[src/rtl/shifter_operand.sv]
// shifter_operand: iterative ARM operand-2 barrel shifter (LSL/LSR/ASR/ROR/RRX/ROT_IMM), one bit per clock; define SHIFTER_SINGLE_CYCLE_EN for single-cycle results
// Ports: clk, reset (async, active-high); start/shift_type/operand/shamt/carry_in request;
//        busy (SHIFT state), done (one-cycle result pulse), shifter_out (ALU B), shifter_carry (ALU carry-in)
module shifter_operand #(
  parameter int WIDTH = 32,
  parameter int CNT_W = 6
) (
  input  logic             clk,
  input  logic             reset,
  input  logic             start,
  input  logic [2:0]       shift_type,
  input  logic [WIDTH-1:0] operand,
  input  logic [4:0]       shamt,
  input  logic             carry_in,
  output logic             busy,
  output logic             done,
  output logic [WIDTH-1:0] shifter_out,
  output logic             shifter_carry
);
  localparam logic [2:0] LSL = 3'b000, LSR = 3'b001, ASR = 3'b010, RRX = 3'b100, ROT = 3'b101;
  typedef enum logic [1:0] {IDLE, SHIFT, DONE} state_t;
  state_t state;
  logic [WIDTH-1:0] work, load_val, step_val;
  logic [CNT_W-1:0] cnt, load_n;
  logic [2:0] typ;
  logic carry_reg, step_c, accept;
  // One shift step, returned as {carry_out, next_value}; ROR and ROT_IMM share the rotate step.
  function automatic logic [WIDTH:0] step(input logic [2:0] t, input logic [WIDTH-1:0] r, input logic c);
    return t == LSL ? {r[WIDTH-1], r[WIDTH-2:0], 1'b0} :
           t == LSR ? {r[0], 1'b0, r[WIDTH-1:1]} :
           t == ASR ? {r[0], r[WIDTH-1], r[WIDTH-1:1]} :
           t == RRX ? {r[0], c, r[WIDTH-1:1]} :
                      {r[0], r[0], r[WIDTH-1:1]};
  endfunction
  assign accept = start && state != SHIFT;
  assign load_val = shift_type == ROT ? {{(WIDTH-8){1'b0}}, operand[7:0]} : operand;
  // LSR/ASR encode #WIDTH as shamt=0; 110/111 pass the operand straight through.
  assign load_n = (shift_type == LSR || shift_type == ASR) ? (shamt == 5'd0 ? CNT_W'(WIDTH) : CNT_W'(shamt)) :
                  shift_type == RRX ? CNT_W'(1) :
                  shift_type == ROT ? CNT_W'({shamt[3:0], 1'b0}) :
                  shift_type[2] ? '0 : CNT_W'(shamt);
  assign {step_c, step_val} = step(typ, work, carry_reg);
`ifdef SHIFTER_SINGLE_CYCLE_EN
  logic [WIDTH-1:0] full_val;
  logic full_c;
  // Unrolled chain of the same step used iteratively, so both modes agree bit for bit.
  always_comb begin
    {full_c, full_val} = {carry_in, load_val};
    for (int i = 0; i < WIDTH; i++)
      if (CNT_W'(i) < load_n) {full_c, full_val} = step(shift_type, full_val, full_c);
  end
`endif
  always_ff @(posedge clk or posedge reset)
    if (reset) begin
      state <= IDLE;
      work <= '0;
      cnt <= '0;
      typ <= '0;
      carry_reg <= 1'b0;
      busy <= 1'b0;
      done <= 1'b0;
      shifter_out <= '0;
      shifter_carry <= 1'b0;
    end else begin
      done <= 1'b0;
      if (accept) begin
        work <= load_val;
        typ <= shift_type;
        carry_reg <= carry_in;
        cnt <= load_n;
`ifdef SHIFTER_SINGLE_CYCLE_EN
        state <= DONE;
        busy <= 1'b0;
        done <= 1'b1;
        shifter_out <= full_val;
        shifter_carry <= full_c;
`else
        if (load_n == '0) begin
          state <= DONE;
          busy <= 1'b0;
          done <= 1'b1;
          shifter_out <= load_val;
          shifter_carry <= carry_in;
        end else begin
          state <= SHIFT;
          busy <= 1'b1;
        end
`endif
      end else if (state == SHIFT) begin
        work <= step_val;
        carry_reg <= step_c;
        cnt <= cnt - CNT_W'(1);
        if (cnt == CNT_W'(1)) begin
          state <= DONE;
          busy <= 1'b0;
          done <= 1'b1;
          shifter_out <= step_val;
          shifter_carry <= step_c;
        end
      end else begin
        state <= IDLE;
      end
    end
endmodule

[config.mk]
export PLATFORM = ihp-sg13g2
export DESIGN_NAME = shifter_operand
export DESIGN_NICKNAME = d
export VERILOG_FILES = /design/src/rtl/shifter_operand.sv
export SDC_FILE = /design/constraint.sdc
export NUM_CORES = 1
export LEC_CHECK = 0
export BUFFER_PORTS_ARGS = -buffer_cell sg13g2_buf_2
export CAP_MARGIN = 5
export CORE_MARGIN = 24
export CORE_UTILIZATION = 35
export DETAILED_ROUTE_END_ITERATION = 12
export GPL_TIMING_DRIVEN = 0
export SLEW_MARGIN = 20
export SYNTH_ARGS = -nofsm -noshare
export SYNTH_HDL_FRONTEND = slang
export SYNTH_SLANG_ARGS = --single-unit
[constraint.sdc]
create_clock -name clk -period 2.3 [get_ports clk]
set_input_delay 0 -clock clk [delete_from_list [all_inputs] [get_ports clk]]
set_output_delay 0 -clock clk [all_outputs]
set_load 0.05 [all_outputs]
Word level (Yosys, flattened, before mapping)
Index checks and enable logic that the tools add are counted.

Register bits: 79. Word-level logic and storage cells: 67. Output and inout bits: 35.

Add/subtract/negate cells: 1. Equal/unequal tests: 12. Reduce and logical (&&, ||, !) cells: 9. Muxes and demuxes: 36.

Operators with widths (count): 32-bit 2-to-1 mux (10); 33-bit 2-to-1 mux (1); 6-bit 2-to-1 mux (4); 5-bit 2-to-1 mux (3); 1-bit 2-to-1 mux (14); 3-bit == test (second input constant) (3); 2-bit 2-to-1 mux (4); 3-bit by 1-bit == test with 1-bit output (second input constant) (2); 3-bit by 2-bit == test with 1-bit output (second input constant) (2); 6-bit by 1-bit == test with 1-bit output (second input constant) (1); 6-bit logical NOT (1); 6-bit by 1-bit subtractor with 6-bit output (second input constant) (1); 5-bit logical NOT (1); 2-bit by 1-bit inequality test with 1-bit output (second input constant) (2); 2-bit nonzero test (2); 3-bit logical NOT (1); 3-bit by 2-bit inequality test with 1-bit output (second input constant) (1); 3-bit AND reduction (1); 2-bit by 1-bit == test with 1-bit output (second input constant) (1); 2-bit AND reduction (1); 1-bit logical AND (1); 1-bit logical OR (1).

Longest topological paths before layout
Gate-level depths: netlist (run 1).

Depth in word-level cells: 8. Depth in mapped cells: 9.

Worst setup path after synthesis (run 1)
Ideal clock, no wire load.

Kind: reg-to-reg. Start point: register typ[1]. End point: register shifter_out[24]. Stages on the path, launching flop included: 8. Library setup time: 123 ps. Clock period less this slack: 1218 ps. Setup slack: 1082 ps. Arrival time: 1094 ps. Data required time: 2177 ps. Cell sequence: dfrbpq_1 -> or2_1 -> nor2_1 -> buf_1 -> mux2_1 -> a22oi_1 -> inv_1 -> mux2_1.

Word-level cells in the longest chain between the ends: 7. Elaborated cells between the ends (all ways): 9. Classes of those cells: eq/ne: 2; mux: 6; reduce/logical: 1.

Ends and longest elaborated chain: start, declared (line 25) `logic [2:0] typ;`; start signal, assigned (line 68) `typ <= shift_type;`; 3-bit by 2-bit == test with 1-bit output (line 31) `t == ASR ? {r[0], r[WIDTH-1], r[WIDTH-1:1]} :`; 32-bit 2-to-1 mux (line 31); 32-bit 2-to-1 mux (line 30) `t == LSR ? {r[0], 1'b0, r[WIDTH-1:1]} :`; 33-bit 2-to-1 mux (*) (line 29) `return t == LSL ? {r[WIDTH-1], r[WIDTH-2:0], 1'b0} :`; 32-bit 2-to-1 mux (*) (line 93) `if (cnt == CNT_W'(1)) begin`; 32-bit 2-to-1 mux (*) (line 89) `end else if (state == SHIFT) begin`; 32-bit 2-to-1 mux (*) (line 66) `if (accept) begin`; end signal, assigned (line 82) `shifter_out <= load_val;`; end signal, assigned (line 97) `shifter_out <= step_val;`; end, declared (line 17) `output logic [WIDTH-1:0] shifter_out,`.

Mark *: on every way between the ends. The rest lies on a longest branch, timed or not. The select of a mux whose other input is x is not followed. A chain may end at the register's enable or synchronous reset.

Final worst setup path (run 1)
Start point: register state[1]. End point: register shifter_out[9].

Word-level cells in the longest chain between the ends: 4. Elaborated cells between the ends (all ways): 8. Classes of those cells: eq/ne: 3; mux: 1; reduce/logical: 4.

Ends and longest elaborated chain: start, declared (line 22) `state_t state;`; start signal, assigned (line 55) `state <= IDLE;`; start signal, assigned (line 79) `state <= DONE;`; start signal, assigned (line 85) `state <= SHIFT;`; 2-bit by 1-bit inequality test with 1-bit output (line 35) `assign accept = start && state != SHIFT;`; 1-bit logical AND (line 35); 2-bit by 1-bit inequality test with 1-bit output (no source line) or 2-bit nonzero test (tied branches); 3-bit AND reduction (no source line).

Parallel ways exist; a longest one is shown, timed or not.

==> results of run 1 <==
## worst max-delay path, cell delays in order, from the launching register on
cell      delay (ps)
dfrbpq_1         170
nand2b_1         210
nand2_1           90
buf_2            110
buf_1            200
and2_1           160
a21o_1            90
buf_8            110
buf_16            80
buf_1            230
mux2_1           220
## cell usage in the layout, fill, tap and decap left out, types with 3 or more instances in the layout
cell type	instances
mux2_1	62
or2_1	4
nand2b_1	5
nor3_1	3
nor2_1	28
o21ai_1	19
dfrbpq_1	79
nor2b_1	12
buf_16	19
buf_2	78
and2_1	4
a22oi_1	32
nand2_1	16
inv_1	36
mux2_2	5
a21oi_1	40
dlygate4sd3_1	28
buf_1	52
buf_8	3
## report_power, final
group / switching [mW] / total (mW) / internal [mW]
clock: 0.450 / 1.49 / 1.04
combinational: 1.48 / 2.68 / 1.21
sequential: 0.295 / 3.14 / 2.84
total: 2.22 / 7.31 / 5.09
## metrics by stage
step / hold WS, ps / instance area, µm² / instances / worst slack, ps / utilization
2_1_floorplan: 129.2 / 7232 / 382 / 720.9 / -
3_3_place_gp: 238.3 / 7931 / 459 / 48.03 / 0.3951
3_5_place_dp: 241.4 / 8178 / 493 / 490.5 / 0.4074
4_1_cts: 0.6673 / 9390 / 539 / 480.9 / 0.4678
5_1_grt: 15.10 / 9390 / 539 / 347.3 / 0.4678
6_report: 12.59 / 9390 / 539 / 492.7 / 0.4678
## layout make-up
class | count | area [µm²] | area share
buffer | 24 | 323.0 | 0.03440
clock inverter | 1 | 5.443 | 0.0005797
sequential | 79 | 3870 | 0.4122
clock buffer | 17 | 749.3 | 0.07981
inverter | 36 | 197.8 | 0.02106
timing repair buffer | 139 | 1403 | 0.1494
multi-input combinational | 243 | 2841 | 0.3026
## final timing paths
check                            endpoint  cells past startpoint  slack [ps]   startpoint
max                        shifter_out[9]                     10         490     state[1]
min                              work[29]                      3          10  operand[29]
max reg2reg                shifter_out[9]                     10         490     state[1]
min reg2reg                        typ[2]                      2         310       typ[2]
max in group asynchronous          cnt[0]                      5        1620        reset
min in group asynchronous        work[19]                      4         280        reset
## kinds of logic (layout without fill, tap and decap cells)
group	count (synthesis)	after routing	share of synthesized area
buffers and inverters	60	217	0.07201
AND/OR/NAND/NOR	80	80	0.09159
AO/OA/AOI/OAI	95	95	0.1298
flip-flops	79	79	0.5352
multiplexers	67	67	0.1694
XOR/XNOR	1	1	0.002007
## per-layer routing
metal	vias up	track usage
Metal1	1710	-
Metal5	-	0
Metal4	0	0
Metal3	69	0.1007
Metal2	1596	0.1516
## timing repair
action	CTS	global route
setup endpoints to repair	0	0
gates resized for setup	0	0
hold endpoints to repair	27	0
hold buffers	28	0
==> impl_metrics.env, run 1 <==
export IMPL_status="finished, violations left"
export IMPL_violations="max-fanout violations"
export IMPL_cts_setup_buffers=0
export IMPL_grt_pass1_wl_mm=25.37
export IMPL_synth_ff_type="dfrbpq_1"
export IMPL_arrival_ps=1980
export IMPL_grt_max_degree=17
export IMPL_yosysWarnings=1
export IMPL_reg_largest_list="shifter_out: 32 flops, work: 32 flops, cnt: 6 flops"
export IMPL_synth_top_cell_area_share=0.5352
export IMPL_p_per_area_nw_per_um2=778.9
export IMPL_cts_made_buffers=17
export IMPL_vias_per_cell=6.262
export IMPL_diodes=0
export IMPL_wl_metal4_um=256
export IMPL_taps=0
export IMPL_insertion_delay_ps=290
export IMPL_wl_per_cell_um=30.24
export IMPL_fin_setup_tns_ps=0
export IMPL_cts_sinks=79
export IMPL_gp_congestion=0.5103
export IMPL_p_total_mw=7.314
export IMPL_worstPathRequired_ps=2470
export IMPL_cp_end_kind="flip-flop"
export IMPL_slew_viol_final=0
export IMPL_synthTopCellsByArea="dfrbpq_1, mux2_1, a21oi_1"
export IMPL_postSynthCellCount=382
export IMPL_cellLeakagePower_nw=735.9
export IMPL_track_usage=0.06171
export IMPL_wirelength_mm=16.30
export IMPL_h_tree_depth=4
export IMPL_maxSlewHeadroom=0.8870
export IMPL_num_rows=37
export IMPL_worst_pin_slew_ps=283.3
export IMPL_holdCritPathClass="input port to flip-flop"
export IMPL_ys_top_cells_by_count="dfrbpq_1, mux2_1, a21oi_1"
export IMPL_rsz0062_at_grt="false"
export IMPL_fin_crit_sh=0.7858
export IMPL_vdd_drop_max_mv=7.198
export IMPL_fillers=1188
export IMPL_netlist_area_um2=7232
export IMPL_synth_net_count=426
export IMPL_yosysSeqAreaShare=0.5352
export IMPL_path_max_fanout=8
export IMPL_avgSynthCellArea_um2=18.93
export IMPL_start_util=0.3603
export IMPL_syn2layout_area_growth_pct=29.83
export IMPL_finalCriticalPeriod_ps=1807
export IMPL_wl_metal3_mm=7.411
export IMPL_grt_pass1_vias=3758
export IMPL_cts_root_buf="buf_8"
export IMPL_antenna_found_initial=0
export IMPL_synth_distinct_cells=28
export IMPL_drt_initial_drc_count=200
export IMPL_drt_pre_antenna_iters=4
export IMPL_dp_hpwl_mm=12.62
export IMPL_hold_viol=0
export IMPL_vias=3375
export IMPL_die_x_um=191.7
export IMPL_cts_tree="built"
export IMPL_clockBufferDepth=2
export IMPL_start_kind="flip-flop"
export IMPL_yosysTopAreaCell="dfrbpq_1"
export IMPL_finClkSkew_ps=5.521
export IMPL_drv_fanout=1
export IMPL_ios=79
export IMPL_route_detailed_drc=0
export IMPL_yosys_cell_count_top_type="dfrbpq_1"
export IMPL_path_clk_slew_ps=30
export IMPL_maxCapViolations=0
export IMPL_die_area_um2=36770
export IMPL_layout_nets=584
export IMPL_drtAntennaViolNets=0
export IMPL_finalSetupViolCount=0
export IMPL_highest_layer="Metal4"
export IMPL_fmax_ghz=0.5533
export IMPL_grt_ovfl_total=0
export IMPL_wl_metal2_mm=8.631
export IMPL_synth_seq_cells=79
export IMPL_worst_setup_path_type="flip-flop to flip-flop"
export IMPL_fp_dieH_um=191.7
export IMPL_core_area_um2=20070
export IMPL_drive_above_1_share=0.2004
export IMPL_port_buffers=77
Power figures use the tool's default switching activity.
==> inputs of run 2 (changes only) <==
==> constraint.sdc (replaced) <==
create_clock -name clk -period 1.6 [get_ports clk]
set_input_delay 0 -clock clk [delete_from_list [all_inputs] [get_ports clk]]
set_output_delay 0 -clock clk [all_outputs]
set_load 0.05 [all_outputs]
==> run 2 against run 1 <==
The run still ends with max-fanout violations unresolved. Worst hold slack better by 1.4 ps. Critical path type unchanged. Flip-flop and latch count stayed put. Via count is 0.36% lower. Design area is 0.48% higher. Die area stayed put. Critical path depth is 2 lower.
==> impl_metrics.env, run 2 (synthesis gave the netlist of run 1 again) <==
export IMPL_status="finished, violations left"
export IMPL_violations="max-fanout violations"
export IMPL_vias=3363
export IMPL_gp_congestion=0.5103
export IMPL_p_per_area_nw_per_um2=1117
export IMPL_startpoint="typ[1]"
export IMPL_rr_startpoint="typ[1]"
export IMPL_die_x_um=191.7
export IMPL_die_area_um2=36770
export IMPL_grt_pass1_wl_mm=25.48
export IMPL_fp_dieH_um=191.7
export IMPL_maxSlewHeadroom=0.8886
export IMPL_drtAntennaViolNets=0
export IMPL_cellLeakagePower_nw=733.7
export IMPL_fmax_ghz=0.6631
export IMPL_dp_hpwl_mm=12.62
export IMPL_reg_largest_list="shifter_out: 32 flops, work: 32 flops, cnt: 6 flops"
export IMPL_wirelength_mm=16.32
export IMPL_route_detailed_drc=0
export IMPL_antenna_found_initial=0
export IMPL_slew_viol_final=0
export IMPL_wl_metal4_um=312
export IMPL_core_area_um2=20070
export IMPL_clockBufferDepth=2
export IMPL_post_place_ws_ps=-209.5
export IMPL_final_util=0.4700
export IMPL_hold_viol=0
export IMPL_wl_metal3_mm=7.428
export IMPL_h_tree_depth=4
export IMPL_mostFrequentLayoutCell="buf_2"
export IMPL_regArea_um2=3870
export IMPL_worst_pin_slew_ps=279.4
export IMPL_port_buffers=77
export IMPL_cp_end_kind="flip-flop"
export IMPL_start_util=0.3603
export IMPL_finClkSkew_ps=8.770
export IMPL_start_kind="flip-flop"
export IMPL_holdCritPathClass="input port to flip-flop"
export IMPL_path_clk_slew_ps=30
export IMPL_cts_sinks=79
export IMPL_ios=79
export IMPL_fin_crit_sh=0.9425
export IMPL_cts_root_buf="buf_8"
export IMPL_diodes=0
export IMPL_num_rows=37
export IMPL_wl_per_cell_um=30.11
export IMPL_multi_input_area_um2=2850
export IMPL_finalSetupViolCount=0
export IMPL_maxCapViolations=0
export IMPL_fillers=1189
export IMPL_drt_pre_antenna_iters=4
export IMPL_drive_above_1_share=0.2177
export IMPL_grt_max_degree=17
export IMPL_path_max_fanout=8
export IMPL_worstPathRequired_ps=1780
export IMPL_worst_setup_path_type="flip-flop to flip-flop"
export IMPL_vias_per_cell=6.205
export IMPL_track_usage=0.06185
export IMPL_worstHoldStart="shamt[4]"
export IMPL_cts_tree="built"
export IMPL_final_cell_mix="buf_2, dfrbpq_1, mux2_1"
export IMPL_arrival_ps=1680
export IMPL_layout_setup_ws_ps=92.00
export IMPL_syn2layout_area_growth_pct=30.46
export IMPL_finalCriticalPeriod_ps=1508
export IMPL_fin_setup_tns_ps=0
export IMPL_drt_initial_drc_count=230
export IMPL_insertion_delay_ps=290
export IMPL_layout_nets=587
export IMPL_drv_fanout=1
export IMPL_rsz0062_at_grt="false"
export IMPL_vdd_drop_max_mv=10.25
export IMPL_taps=0
export IMPL_grt_ovfl_total=0
export IMPL_cts_made_buffers=17
export IMPL_grt_pass1_vias=3766
export IMPL_wl_metal2_mm=8.578
==> run 2: cell types whose count changed in the layout (fill, tap and decap cells not counted), sizes merged <==
cell,previous run,this run
buf,152,155
==> run 2: layer usage <==
metal   up-vias  part of all wire  GRT usage
Metal2     1568              0.53     0.1506
Metal5        -                 0          0
Metal3       85              0.46     0.1019
Metal1     1710                 -          -
Metal4        0             0.019          0
==> run 2: what timing repair did <==
action,in CTS,in global routing
endpoints found under the hold margin,27,0
gates resized for setup,6,4
hold buffers,28,0
setup buffers,2,1
setup endpoints to repair,42,29
pin swaps,0,1
==> run 2: worst paths after layout <==
kind                              endpoint  depth (start not counted)  slack, ps
min                                 cnt[4]                          3         10
max reg2reg                shifter_out[24]                          8         90
max                        shifter_out[24]                          8         90
min in group asynchronous         work[19]                          4        270
max in group asynchronous           cnt[2]                          5        920
min reg2reg                         typ[2]                          2        310
==> run 2: worst max-delay path: stages (launching register included) <==
cell      delay (ps)
dfrbpq_1         210
or2_1            140
nor2_2           130
buf_1            150
buf_1            240
mux2_1           220
a22oi_1          120
inv_1             60
mux2_1           110
==> run 2: layout make-up <==
class                   instances  share of cell area
flip-flops and latches         79              0.4102
clock inverters                 1           0.0005769
multi-input cells             243              0.3021
repair buffers                142              0.1525
inverters                      36             0.02096
clock buffers                  17             0.07942
plain buffers                  24             0.03423
==> run 2: where the power goes <==
group | total (mW) | switching [mW] | internal, mW
Sequential | 4.51 | 0.423 | 4.09
Combinational | 3.89 | 2.13 | 1.76
Clock | 2.14 | 0.642 | 1.50
==> run 2: metrics by stage <==
| stage | instances | power [mW] | instance area, µm² | hold slack, ps |
|---|---|---|---|---|
| after floorplan | 382 | 7.251 | 7232 | 129.2 |
| after global routing | 542 | 11.11 | 9435 | 21.87 |
| after detailed placement | 493 | 8.326 | 8178 | 241.4 |
| after CTS | 541 | 10.60 | 9417 | 0.6626 |
| final | 542 | 10.54 | 9435 | 13.96 |
| after global placement | 459 | 8.152 | 7931 | 238.3 |
